==> src/rtl/pipe_ctrl.sv <==
// -----------------------------------------------------------------------------
// pipe_ctrl -- hazard / stall / flush controller for a 5-stage in-order pipeline
//
// Merges the per-stage hold requests into a per-register stall vector. It also
// sequences multi-cycle EX operations: a small IDLE/BUSY FSM with a down-counter
// holds EX for the full operation length. Redirect requests are registered into
// a one-cycle flush pulse that carries the new PC.
//
// Ports
//   clk           in   single clock, all state updates on posedge
//   rst           in   synchronous, active-high reset
//   id_stallreq   in   ID hold request (load-use, operand not ready)
//   ex_stallreq   in   EX hold request (external)
//   mem_stallreq  in   MEM hold request (bus wait)
//   mc_start      in   EX begins a multi-cycle op this cycle
//   mc_len        in   total EX cycles of that op (0/1 = no hold)
//   flush_req     in   redirect request (mispredict / exception)
//   flush_pc      in   redirect target, sampled with flush_req
//   stall[4:0]    out  hold per register: PC, IF/ID, ID/EX, EX/MEM, MEM/WB
//   flush         out  clear all pipeline registers and load new_pc into PC
//   new_pc        out  redirect target (valid while flush=1, else last target)
//   mc_busy       out  a multi-cycle op is holding EX
//   mc_done       out  final cycle of a multi-cycle op
// -----------------------------------------------------------------------------
module pipe_ctrl #(
    parameter int PC_W     = 32,
    parameter int MC_LEN_W = 4
) (
    input  logic                clk,
    input  logic                rst,
    input  logic                id_stallreq,
    input  logic                ex_stallreq,
    input  logic                mem_stallreq,
    input  logic                mc_start,
    input  logic [MC_LEN_W-1:0] mc_len,
    input  logic                flush_req,
    input  logic [PC_W-1:0]     flush_pc,
    output logic [4:0]          stall,
    output logic                flush,
    output logic [PC_W-1:0]     new_pc,
    output logic                mc_busy,
    output logic                mc_done
);

    typedef enum logic {
        ST_IDLE = 1'b0,
        ST_BUSY = 1'b1
    } state_t;

    state_t              state_reg, state_next;
    logic [MC_LEN_W-1:0] cnt_reg, cnt_next;

    // Redirect bookkeeping: a pending flag with its target, plus the last
    // target actually issued so new_pc stays stable between flushes.
    logic                pend_reg, pend_next;
    logic [PC_W-1:0]     tgt_reg, tgt_next;
    logic [PC_W-1:0]     new_pc_reg, new_pc_next;

    logic                flush_int;
    logic                mc_go;
    logic                ex_hold;
    logic [2:0]          hold_depth;

    // A pending redirect is issued as soon as MEM is not holding; a bus wait
    // cannot be flushed away, so the redirect waits for it.
    assign flush_int = pend_reg && !mem_stallreq;

    // A length of 0 or 1 completes in a single EX cycle and needs no hold.
    assign mc_go = mc_start && (mc_len > MC_LEN_W'(1));

    // ------------------------------------------------------------------
    // State register
    // ------------------------------------------------------------------
    always_ff @(posedge clk) begin
        if (rst) begin
            state_reg  <= ST_IDLE;
            cnt_reg    <= '0;
            pend_reg   <= 1'b0;
            tgt_reg    <= '0;
            new_pc_reg <= '0;
        end else begin
            state_reg  <= state_next;
            cnt_reg    <= cnt_next;
            pend_reg   <= pend_next;
            tgt_reg    <= tgt_next;
            new_pc_reg <= new_pc_next;
        end
    end

    // ------------------------------------------------------------------
    // Next-state logic
    // ------------------------------------------------------------------
    always_comb begin
        state_next = state_reg;
        cnt_next   = cnt_reg;

        if (flush_int) begin
            // A redirect kills any in-flight multi-cycle op, and a start
            // presented in the flush cycle belongs to a squashed instruction.
            state_next = ST_IDLE;
            cnt_next   = '0;
        end else begin
            case (state_reg)
                ST_IDLE: begin
                    if (mc_go) begin
                        // Cycle N is already held combinationally, so BUSY
                        // covers the remaining L-1 cycles: cnt runs L-2..0.
                        state_next = ST_BUSY;
                        cnt_next   = mc_len - MC_LEN_W'(2);
                    end
                end
                ST_BUSY: begin
                    if (cnt_reg == '0) begin
                        state_next = ST_IDLE;
                    end else begin
                        cnt_next = cnt_reg - MC_LEN_W'(1);
                    end
                end
                default: begin
                    state_next = ST_IDLE;
                    cnt_next   = '0;
                end
            endcase
        end
    end

    always_comb begin
        pend_next   = pend_reg;
        tgt_next    = tgt_reg;
        new_pc_next = new_pc_reg;

        if (flush_int) begin
            new_pc_next = tgt_reg;
        end

        // A new request always wins: it overwrites a waiting target, and a
        // request arriving in the flush cycle re-arms for a second flush.
        if (flush_req) begin
            pend_next = 1'b1;
            tgt_next  = flush_pc;
        end else if (flush_int) begin
            pend_next = 1'b0;
        end
    end

    // ------------------------------------------------------------------
    // Output logic
    // ------------------------------------------------------------------
    always_comb begin
        mc_busy = (state_reg == ST_BUSY);
        mc_done = (state_reg == ST_BUSY) && (cnt_reg == '0) && !flush_int;
        flush   = flush_int;
        new_pc  = flush_int ? tgt_reg : new_pc_reg;

        ex_hold = ex_stallreq || (state_reg == ST_BUSY) ||
                  (mc_go && (state_reg == ST_IDLE));

        // hold_depth = number of registers (from the PC upward) that hold.
        // The first non-held register downstream loads a bubble.
        hold_depth = 3'd0;
        if (flush_int) begin
            hold_depth = 3'd0;
        end else if (mem_stallreq) begin
            hold_depth = 3'd4;
        end else if (ex_hold) begin
            hold_depth = 3'd3;
        end else if (id_stallreq) begin
            hold_depth = 3'd2;
        end
    end

    genvar gi;
    generate
        for (gi = 0; gi < 5; gi++) begin : g_stall
            assign stall[gi] = (hold_depth > 3'(gi));
        end
    endgenerate

endmodule

==> config.mk <==
export PLATFORM = ihp-sg13g2
export DESIGN_NAME = pipe_ctrl
export DESIGN_NICKNAME = d
export VERILOG_FILES = /design/src/rtl/pipe_ctrl.sv
export SDC_FILE = /design/constraint.sdc
export NUM_CORES = 1
export LEC_CHECK = 0
export ABC_AREA = 0
export BUFFER_PORTS_ARGS = -buffer_cell sg13g2_buf_2
export CORE_MARGIN = 17
export CORE_UTILIZATION = 29
export DETAILED_ROUTE_END_ITERATION = 12
export PLACE_DENSITY = 0.48
export SLEW_MARGIN = 20
export SYNTH_ARGS = -nofsm -noshare
export SYNTH_HDL_FRONTEND = slang
export SYNTH_SLANG_ARGS = --single-unit
==> constraint.sdc <==
create_clock -name clk -period 1.13 [get_ports clk]
set_input_delay 0.113 -clock clk [delete_from_list [all_inputs] [get_ports clk]]
set_output_delay 0.113 -clock clk [all_outputs]
set_load 0.02 [all_outputs]
Word level (Yosys, flattened, before mapping) --
Cells that the tools add are included.
Cells by class: muxes and demuxes 13, $add $sub $neg 2, reduce and logical (&&, ||, !) cells 13, bitwise logic cells 1, equality and inequality tests 2, $lt $le $gt $ge 6
Operator list (count):
- $mux 32 | 1
- $mux 4 | 2
- $pmux 4 s2 | 1
- $gt 3x1->1 const B | 2
- $gt 3x2->1 const B | 2
- $mux 3 | 2
- $logic_and 1x1->1 | 5
- $gt 4x1->1 const B | 1
- $logic_not 4->1 | 1
- $mux 1 | 4
- $mux 2 | 2
- $ne 2x2->1 const B | 2
- $sub 4x1->4 const B | 1
- $sub 4x2->4 const B | 1
- $gt 3x3->1 const B | 1
- $logic_not 1->1 | 2
- $logic_or 1x1->1 | 2
- $pmux 1 s2 | 1
- $reduce_and 2->1 | 1
- $reduce_bool 2->1 | 1
- $reduce_or 2->1 | 1
- $not 1->1 | 1
Storage, ports and cells: flip-flop bits (word level) 70, logic and storage cells 42, input bits 43, output and inout bits 40

Longest topological paths before layout --
Gate-level depths: netlist of the first run.
depth in word-level cells 8, depth in mapped cells 6, mapped depth without buffers 4

Least setup slack after synthesis of the first run --
OpenSTA, ideal clock, no wires.
kind flip-flop to output port, from register state_reg (netlist: mc_busy), to output port stall[1], path buffers 3, arrival time 0.947 ns, setup slack 0.070 ns, stages on the path, launching flop included 7, required time 1.017 ns, path through dfrbpq_1 > buf_2 > a21o_1 > buf_2 > nor3_1 > o21ai_1 > buf_1
On the way: cells in the longest elaborated chain, start to end 7, elaborated cells between the ends (all ways) 8, those cells by class 1 x order compare; 3 x mux; 1 x bitwise; 3 x reduce/logical
Ends and longest elaborated chain:
- start: declaration | line 50 | state_t state_reg, state_next;
- start signal: assignment | line 82 | state_reg <= state_next;
- $not 1->1
- $logic_and 1x1->1 | line 156 | (mc_go && (state_reg == ST_IDLE));
- $logic_or 1x1->1 (*) | line 155 | ex_hold = ex_stallreq || (state_reg == ST_BUSY) ||
- $mux 2 (*) | line 165 | end else if (ex_hold) begin
- $mux 3 (*) | line 163 | end else if (mem_stallreq) begin
- $mux 3 (*) | line 161 | if (flush_int) begin
- $gt 3x1->1 (*) | line 175 | assign stall[gi] = (hold_depth > 3'(gi));
- end: declaration | line 38 | output logic [4:0] stall,
Every way passes the cells marked *; elsewhere a longest branch is shown, timed or not.

Worst setup path after layout of the first run --
from register pend_reg, to output port new_pc[26]
On the way: cells in the longest elaborated chain, start to end 2
Ends and longest elaborated chain:
- start: declaration | line 55 | logic pend_reg, pend_next;
- start signal: assignment | line 84 | pend_reg <= pend_next;
- $logic_and 1x1->1 | line 66 | assign flush_int = pend_reg && !mem_stallreq;
- $mux 32
- end: declaration | line 40 | output logic [PC_W-1:0] new_pc,
Every way passes these cells.

==> flow_summary.yaml, run 1 <==
cts:
  clock_latency_ns: 0.29
  cts_buffer_depth: 2
  cts-root-buf: "buf_8"
  cts.clk_slew.worst_paths_ns: 0.03
  htreeDepth: 4
  numCtsBuffers: 17
  clock_sinks: 70
  cts_tree: "built"
floorplan:
  n_tap_cell: 0
  die-area_sq_um: 30650
  core_sq_um: 19140
  num_rows: 36
  die_x_um: 175.1
  start_util_pct: 30.16
  ios: 83
  fp.dieH_um: 175.1
power:
  power-per-cell-area_nw_per_um2: 776.0
  comb_power_share_pct: 8.6
  switching_power_uw: 1175
  seqPwrFrac_pct: 49.0
  swShare_pct: 16.44
  ir_worst_vdd_uv: 10620
  power_leakage_uw: 0.6979
  p_int_uw: 5972
  power_frac_clock_pct: 42.4
synth:
  synth_cell_types: 28
  yosysSeqAreaShare_pct: 59.42
  synthCells: 299
  avgSynthCellArea_sq_um: 19.30
  synth_warnings: 1
  yosys_register_bits: 70
  syn-cell-area_sq_um: 5772
  ys.flop_type: "dfrbpq_1"
timing:
  finClkSkew_ns: 0.003675
  fanout_violations: 1
  fin_tns_setup_ns: -2.358
  layout_setup_ws_ns: -0.08864
  rsz0062_at_grt: "true"
  period_needed_ns: 1.219
  timing.hold.ws_ns: 0.03915
  slew_violations: 0
  maxSlewHeadroom_pct: 93.15
  final.period_utilization_pct: 107.8
  setup-violations-final: 32
  worst_pin_slew_ns: 0.1719
  fmaxAchievable_ghz: 0.8206
  hold_violations: 0
finish:
  fin_util_pct: 48.12
  layout-drive-gt1-share_pct: 23.15
  multi_input_area_sq_um: 2119
  area_delta_synth_final_pct: 59.57
  seq_area_sq_um: 3433
  fillers: 1120
  diodes: 0
  postLayoutCellArea_sq_um: 9210
  nets: 588
place:
  post_dp_cell_area_sq_um: 7069
  post-place-ws_ns: 0.09237
  portBuffers: 81
  dp_hpwl_um: 8197
  routabilityCongestion: 0.4928
setup_path:
  path_cells: "nor2b_2 -> buf_8 -> buf_8 -> mux2_2 -> buf_8"
  arrival_ns: 1.11
  start_kind: "flip-flop"
  crit_type: "flip-flop to primary output"
  cpMaxStageDelayCell: "mux2_2"
  path_max_fanout: 7
  cp_num_buf_inv: 3
  crit_top_cell: "buf_8"
  cpPeakStageDelay_ns: 0.19
  worst_setup_path_end_kind: "primary output"
  cp.required_ns: 1.02
  path_delay_family: "buffers and inverters"
outcome:
  outcome: "finished, violations left"
  violations: "max-fanout violations, negative setup slack"
detailed_routing:
  wl_per_cell_um: 20.24
  drt-vias-per-instance: 4.722
  vias: 2611
  drt_iter0_markers: 46
  drt-pass1-iter-count: 6
  drc: 0
  ant_nets: 0
  wl_um: 11190
grt:
  grt_max_degree: 17
  grt_pass1_vias: 2887
  antenna_found_initial: 0
  globalRouteTotalUtil_pct: 5.219
  grt_first_pass_wirelength_um: 17720
  grt_overflow: 0
worst_hold_path:
  hold_path_class: "primary input to flip-flop"
run:
  cap_violations: 0
[path summary, 6_finish.rpt]
path                              startpoint              to  slack (ns)  cells after the start
worst min register to register   tgt_reg[22]     tgt_reg[22]        0.30                      2
worst max-delay path                pend_reg      new_pc[26]       -0.09                      5
worst min-delay path            mem_stallreq        pend_reg        0.04                      3
worst max register to register      pend_reg  new_pc_reg[26]        0.08                      7
[power by group through the flow]
stage | clock network (uW) | registers, uW | logic (uW)
floorplan | 0 | 3520 | 280
global placement | 0 | 3530 | 425
detailed placement | 0 | 3530 | 427
CTS | 3090 | 3500 | 585
global route | 3210 | 3510 | 673
finish | 3030 | 3500 | 612
[cell usage after synthesis (2+ instances only)]
library cell,instances,share of area [%]
dfrbpq_1,70,59
a21o_1,2,0.44
nand2_1,37,4.7
a21oi_1,36,5.7
buf_8,3,1.2
nand2b_1,32,5.0
buf_1,17,2.1
nor2_1,6,0.75
o21ai_1,3,0.47
nor2b_1,34,5.3
or2_1,3,0.47
nand3_1,5,0.79
mux2_1,32,10
inv_1,3,0.28
and2_1,2,0.31
buf_2,2,0.31
[area by class of cell]
class                      count  share of cell area (%)
tie                           71                   5.595
clock inverter                10                  0.5910
timing repair buffer         181                   25.22
inverter                       3                  0.1773
multi-input combinational    201                   23.01
clock buffer                  17                   8.136
sequential                    70                   37.27
[kinds of logic (layout without fill, tap and decap cells)]
family                    Yosys count  in the layout  synth area share, %
and+or+nand+nor                   125            125                18.64
muxes                              33             33                10.41
other                               2             71               0.2515
AOI/OAI and AO/OA                  42             42                6.822
xor gates and xnor gates            1              1               0.2515
buffers and inverters              26            211                4.213
DFF                                70             70                59.42
[per-stage QoR]
step / total power (uW) / cells
3_5_place_dp: 3958 / 458
2_1_floorplan: 3803 / 368
4_1_cts: 7182 / 541
6_report: 7147 / 553
5_1_grt: 7387 / 553
3_3_place_gp: 3956 / 458
[routing by layer]
layer	share of wire [%]	GRT usage, %	vias to the layer above	wire length (um)
Metal1	-	-	1470	-
Metal2	53	12.59	1116	5944
Metal3	46	8.713	25	5117
Metal4	1.1	0	0	128
Metal5	0	0	-	0
[worst register-to-register path, delay by kind of cell (launching register included)]
family | cells | stage delay, ns
buffers and inverters | 4 | 0.36
DFF | 1 | 0.18
muxes | 1 | 0.19
and+or+nand+nor | 2 | 0.22
[layout by cell type, fill, tap and decap left out]
| master | instances |
|---|---|
| mux2_1 | 25 |
| nand2_1 | 37 |
| dlygate4sd3_1 | 33 |
| buf_16 | 20 |
| xnor2_1 | 1 |
| a221oi_1 | 1 |
| nand2b_1 | 32 |
| nor2b_2 | 1 |
| dfrbpq_2 | 2 |
| nor2_2 | 1 |
| o21ai_1 | 3 |
| nand4_1 | 1 |
| buf_1 | 53 |
| and2_1 | 2 |
| tiehi | 70 |
| buf_2 | 64 |
| buf_8 | 28 |
| mux2_2 | 8 |
| nor3_2 | 2 |
| a21oi_2 | 1 |
| nand3_1 | 5 |
| dfrbpq_1 | 68 |
| tielo | 1 |
| inv_1 | 13 |
| or2_1 | 3 |
| nand3b_1 | 1 |
| nor2b_1 | 33 |
| and3_1 | 1 |
| a21o_2 | 1 |
| nor2_1 | 5 |
| or3_1 | 1 |
| a21o_1 | 1 |
| a21oi_1 | 35 |
[timing repair]
action                                  CTS  global route
gates resized for setup                  36            22
hold buffers                             32             1
hold endpoints to repair                 32             1
endpoints found under the setup margin   35            38
setup buffers                            24            14
pin swaps                                 3             3
Power figures use the tool's default switching activity.
==> run 2: changes to the inputs <==
--- a/config.mk
+++ b/config.mk
@@ -5,12 +5,12 @@
 export SDC_FILE = /design/constraint.sdc
 export NUM_CORES = 1
 export LEC_CHECK = 0
-export ABC_AREA = 0
+export ABC_AREA = 1
 export BUFFER_PORTS_ARGS = -buffer_cell sg13g2_buf_2
 export CORE_MARGIN = 17
 export CORE_UTILIZATION = 29
 export DETAILED_ROUTE_END_ITERATION = 12
-export PLACE_DENSITY = 0.48
+export PLACE_DENSITY = 0.47
 export SLEW_MARGIN = 20
 export SYNTH_ARGS = -nofsm -noshare
 export SYNTH_HDL_FRONTEND = slang
==> run 2 against run 1 <==
  * The flow still finishes with violations (max-fanout violations, negative setup slack)
  * Clock-buffer cell count is the same
  * Routed wire length grew 15%
  * Sequential power grew 1%
  * Sequential share of layout area shrank 2.6 points
  * Total power grew 1.4%
  * Highest routed layer unchanged
==> flow_summary.yaml, run 2 <==
outcome:
  outcome: "finished, violations left"
  violations: "max-fanout violations, negative setup slack"
synth:
  synth_top_area_share_pct: 57.73
  yosysSeqAreaShare_pct: 57.73
  synth_cell_types: 23
  ys.flop_type: "dfrbpq_1"
  avgSynthCellArea_sq_um: 15.84
  synth.top_cells.by_count: "106 x nand2_1, 70 x dfrbpq_1, 69 x a21oi_1"
  yosysMostFrequentCell: "nand2_1"
  synthCells: 375
  yosys.area.top_type: "dfrbpq_1"
  synth_warnings: 1
  netlist_top_cells_area: "dfrbpq_1 58%, nand2_1 13%, a21oi_1 11%"
  yosys_register_bits: 70
  syn-cell-area_sq_um: 5940
setup_path:
  critPathLaunch: "pend_reg"
  path_max_fanout: 6
  reg2regPathDepth: 11
  worst_setup_path_end_kind: "primary output"
  cp.required_ns: 1.02
  crit_type: "flip-flop to primary output"
  r2r_start: "pend_reg"
  r2r-end: "new_pc_reg[21]"
  start_kind: "flip-flop"
  endpoint: "new_pc[6]"
  ff2ff_setup_slack_ns: 0.01
  arrival_ns: 1.08
finish:
  final_common_cell: "nand2_2"
  nets: 676
  layout-drive-gt1-share_pct: 34.63
  multi_input_area_sq_um: 2286
  diodes: 0
  final_cells: 641
  layout_common_cells: "82 x nand2_2, 70 x tiehi, 68 x dfrbpq_1, 66 x a21oi_1, 61 x buf_2"
  fillers: 1168
  fin_util_pct: 49.69
  seq_area_sq_um: 3433
  area_delta_synth_final_pct: 66.77
detailed_routing:
  vias: 3024
  wl_per_cell_um: 20.11
  drc: 0
  drt-vias-per-instance: 4.718
  drt_iter0_markers: 152
  wl_um: 12890
  ant_nets: 0
  drt-pass1-iter-count: 4
grt:
  globalRouteTotalUtil_pct: 5.766
  grt_first_pass_wirelength_um: 20070
  grt_overflow: 0
  grt_max_degree: 17
  grt_pass1_vias: 3221
  antenna_found_initial: 0
timing:
  rsz0062_at_grt: "true"
  setup-violations-final: 35
  final.period_utilization_pct: 105.4
  timing.hold.ws_ns: 0.06034
  fmaxAchievable_ghz: 0.8397
  maxSlewHeadroom_pct: 92.31
  worst_pin_slew_ns: 0.1929
  period_needed_ns: 1.191
  fanout_violations: 1
  slew_violations: 0
  finClkSkew_ns: 0.008661
  hold_violations: 0
  fin_tns_setup_ns: -1.504
  layout_setup_ws_ns: -0.06090
cts:
  numCtsBuffers: 17
  htreeDepth: 4
  cts-root-buf: "buf_8"
  clock_sinks: 70
  cts.clk_slew.worst_paths_ns: 0.03
  clock_latency_ns: 0.30
  cts_buffer_depth: 2
  cts_tree: "built"
power:
  power_leakage_uw: 0.7144
  ir_worst_vdd_uv: 8884
  power-per-cell-area_nw_per_um2: 731.6
place:
  post-place-ws_ns: 0.06979
  routabilityCongestion: 0.5092
  place_inst: 533
  portBuffers: 81
  dp_hpwl_um: 9287
floorplan:
  die_x_um: 177.1
  fp.dieH_um: 177.1
  n_tap_cell: 0
  die-area_sq_um: 31370
  start_util_pct: 29.79
  ios: 83
  num_rows: 37
  core_sq_um: 19940
run:
  cap_violations: 0
worst_hold_path:
  hold_path_class: "primary input to flip-flop"
==> run 2: layer usage <==
metal   wire length, um  part of all wire (%)  GRT usage, %
Metal3             5454                    42         9.073
Metal5                0                     0             0
Metal4              103                  0.80             0
Metal2             7330                    57         14.60
==> run 2: logic make-up (layout without fill, tap and decap cells) <==
| group | count (synthesis) | after routing | share of synthesized area (%) |
|---|---|---|---|
| simple gates | 131 | 131 | 16.95 |
| flops | 70 | 70 | 57.73 |
| other cells | 2 | 71 | 0.2443 |
| xor+xnor | 1 | 1 | 0.2443 |
| buf+inv | 65 | 262 | 8.644 |
| compound gates | 106 | 106 | 16.19 |
==> run 2: worst min-delay path by stage <==
stage	start	to	slack (ns)	cells past startpoint
after detailed placement	flush_pc[15]	tgt_reg[15]	0.28	3
after CTS	mem_stallreq	pend_reg	0.05	3
after global routing	mem_stallreq	pend_reg	0.07	3
final	mem_stallreq	pend_reg	0.06	3
after global placement	flush_pc[23]	tgt_reg[23]	0.28	3
after floorplan	flush_pc[0]	tgt_reg[0]	0.21	2
==> run 2: worst max-delay path, stage by stage, from the launching register on <==
cell      delay, ns
dfrbpq_2       0.18
nor2b_2        0.14
buf_2          0.11
buf_8          0.09
buf_8          0.08
nand2_2        0.05
nand2_1        0.04
buf_2          0.10
==> run 2: stage by stage <==
| step | instance area (sq um) | power (uW) |
|---|---|---|
| floorplan | 6441 | 3832 |
| global placement | 7163 | 3994 |
| detailed placement | 7163 | 4000 |
| CTS | 9458 | 7259 |
| global route | 9907 | 7505 |
| finish | 9907 | 7248 |
==> run 2: power by group <==
group	total, uW	switching, uW	internal (uW)
Combinational	667	316	352
Sequential	3550	49.5	3500
Clock	3030	891	2140
Total	7250	1260	5990
==> run 2: area by class of cell <==
class | count | area share (%)
clock buffer | 17 | 7.564
clock inverter | 10 | 0.5495
inverter | 41 | 2.436
multi-input combinational | 238 | 23.08
sequential | 70 | 34.65
tie | 71 | 5.201
timing repair buffer | 194 | 26.52
==> run 2: timing repair <==
item | in CTS | in global routing
hold endpoints to repair | 33 | 0
pin swaps | 4 | 14
setup endpoints to repair | 36 | 40
resized for setup | 94 | 58
setup buffers | 40 | 15
hold buffers | 33 | 0
==> run 3: changes to the inputs <==
--- a/config.mk
+++ b/config.mk
@@ -6,11 +6,11 @@
 export NUM_CORES = 1
 export LEC_CHECK = 0
 export ABC_AREA = 1
-export BUFFER_PORTS_ARGS = -buffer_cell sg13g2_buf_2
 export CORE_MARGIN = 17
 export CORE_UTILIZATION = 29
 export DETAILED_ROUTE_END_ITERATION = 12
-export PLACE_DENSITY = 0.47
+export DONT_BUFFER_PORTS = 1
+export PLACE_DENSITY = 0.43
 export SLEW_MARGIN = 20
 export SYNTH_ARGS = -nofsm -noshare
 export SYNTH_HDL_FRONTEND = slang
==> run 3 against run 2 <==
  * The flow still finishes with violations (max-fanout violations, negative setup slack)
  * Critical path depth unchanged
  * Hold slack worse by 0.031 ns
  * Non-clock buffer count is 91 lower
  * Critical path type unchanged
  * Critical endpoint is now new_pc[21]
  * Highest routed layer is now Metal5
==> flow_summary.yaml, run 3 (synthesis gave the netlist of run 2 again) <==
outcome:
  outcome: "finished, violations left"
  violations: "max-fanout violations, negative setup slack"
timing:
  rsz0062_at_grt: "true"
  timing.hold.ws_ns: 0.02944
  fanout_violations: 1
  maxSlewHeadroom_pct: 90.47
  fmaxAchievable_ghz: 0.8393
  slew_violations: 0
  worst_pin_slew_ns: 0.2389
  setup-violations-final: 25
  hold_violations: 0
  final.period_utilization_pct: 105.4
  fin_tns_setup_ns: -0.5623
  period_needed_ns: 1.192
  layout_setup_ws_ns: -0.06153
  finClkSkew_ns: 0.004856
finish:
  final_common_cell: "nand2_2"
  fillers: 1225
  area_delta_synth_final_pct: 50.89
  diodes: 0
  nets: 585
  fin_util_pct: 44.95
  layout_common_cells: "87 x nand2_2, 70 x tiehi, 69 x a21oi_1, 69 x dfrbpq_1, 45 x inv_1"
  layout-drive-gt1-share_pct: 27.09
grt:
  grt_first_pass_wirelength_um: 19990
  antenna_found_initial: 0
  globalRouteTotalUtil_pct: 5.867
  grt_pass1_vias: 2899
  grt_overflow: 0
  grt_max_degree: 38
floorplan:
  fp.dieH_um: 177.1
  core_sq_um: 19940
  n_tap_cell: 0
  die_x_um: 177.1
  start_util_pct: 29.79
  ios: 83
  die-area_sq_um: 31370
  num_rows: 37
cts:
  numCtsBuffers: 17
  htreeDepth: 4
  clock_latency_ns: 0.29
  cts_buffer_depth: 2
  cts.clk_slew.worst_paths_ns: 0.03
  cts-root-buf: "buf_8"
  cts_tree: "built"
  clock_sinks: 70
worst_hold_path:
  worstHoldStart: "mc_start"
  min_to: "cnt_reg[3]"
  hold_path_class: "primary input to flip-flop"
  whs_path_depth: 3
detailed_routing:
  drt-vias-per-instance: 5.024
  wl_um: 13690
  wl_metal4_um: 74
  ant_nets: 0
  drc: 0
  wl_per_cell_um: 24.88
  vias: 2763
  drt-pass1-iter-count: 4
  wl_metal2_um: 7497
  drt_iter0_markers: 115
  wl_metal3_um: 6101
setup_path:
  cp.required_ns: 1.02
  path_max_fanout: 8
  reg2regPathDepth: 9
  r2r-end: "cnt_reg[3]"
  start_kind: "flip-flop"
  worst_setup_path_end_kind: "primary output"
  r2r_start: "pend_reg"
  crit_type: "flip-flop to primary output"
  arrival_ns: 1.08
  ff2ff_setup_slack_ns: 0.14
place:
  dp_hpwl_um: 8234
  portBuffers: 0
  routabilityCongestion: 0.4925
power:
  power_uw: 7156
  power-per-cell-area_nw_per_um2: 798.4
  power_leakage_uw: 0.7540
  ir_worst_vdd_uv: 18170
run:
  cap_violations: 0
-- run 3: how the worst max path moves through the flow --
stage	cells after the start	end	slack, ns	from
floorplan	7	stall[1]	0.16	pend_reg
global placement	8	cnt_reg[3]	0.1	pend_reg
detailed placement	6	new_pc[21]	0.08	pend_reg
CTS	6	stall[0]	-0.08	pend_reg
global route	7	new_pc[21]	-0.14	pend_reg
finish	7	new_pc[21]	-0.06	pend_reg
-- run 3: report_power, final --
group | total [uW] | internal (uW) | switching [uW]
clock network | 3040 | 2140 | 899
logic | 570 | 271 | 299
registers | 3550 | 3500 | 48.2
-- run 3: stage by stage --
| stage | setup slack, ns | instance area (sq um) | cells |
|---|---|---|---|
| after global placement | 0.09695 | 6436 | 446 |
| after detailed placement | 0.07992 | 6436 | 446 |
| final | -0.06153 | 8963 | 550 |
| after global routing | -0.1365 | 8963 | 550 |
| after floorplan | 0.1552 | 6441 | 444 |
| after CTS | -0.08440 | 8364 | 524 |
-- run 3: worst max-delay path, cell delays in order, from the launching register on --
cell and delay [ns]:
dfrbpq_2 0.18, nor2b_2 0.14, buf_2 0.12, buf_16 0.09, buf_16 0.07, nand2_2 0.05, nand2_2 0.05, buf_8 0.08
-- run 3: final cells by class --
class                   instances  area (sq um)  share of cell area (%)
clock buffers                  17         749.3                   8.360
tie cells                      71         515.3                   5.749
clock inverters                10         54.43                  0.6073
repair buffers                103          1680                   18.74
inverters                      41         244.9                   2.733
flip-flops and latches         70          3431                   38.28
multi-input cells             238          2288                   25.53
-- run 3: what timing repair did --
| item | CTS | global route |
|---|---|---|
| setup buffers | 6 | 16 |
| cloned | 0 | 0 |
| pin swaps | 5 | 18 |
| hold buffers | 45 | 1 |
| resized for setup | 73 | 66 |
| hold endpoints to repair | 68 | 3 |
| setup endpoints to repair | 33 | 45 |
-- run 3: layer usage --
layer	vias up	share of wire (%)	GRT usage, %
Metal5	-	0.080	0
Metal2	1215	55	14.07
Metal4	2	0.54	0
Metal3	18	45	9.842
Metal1	1528	-	-
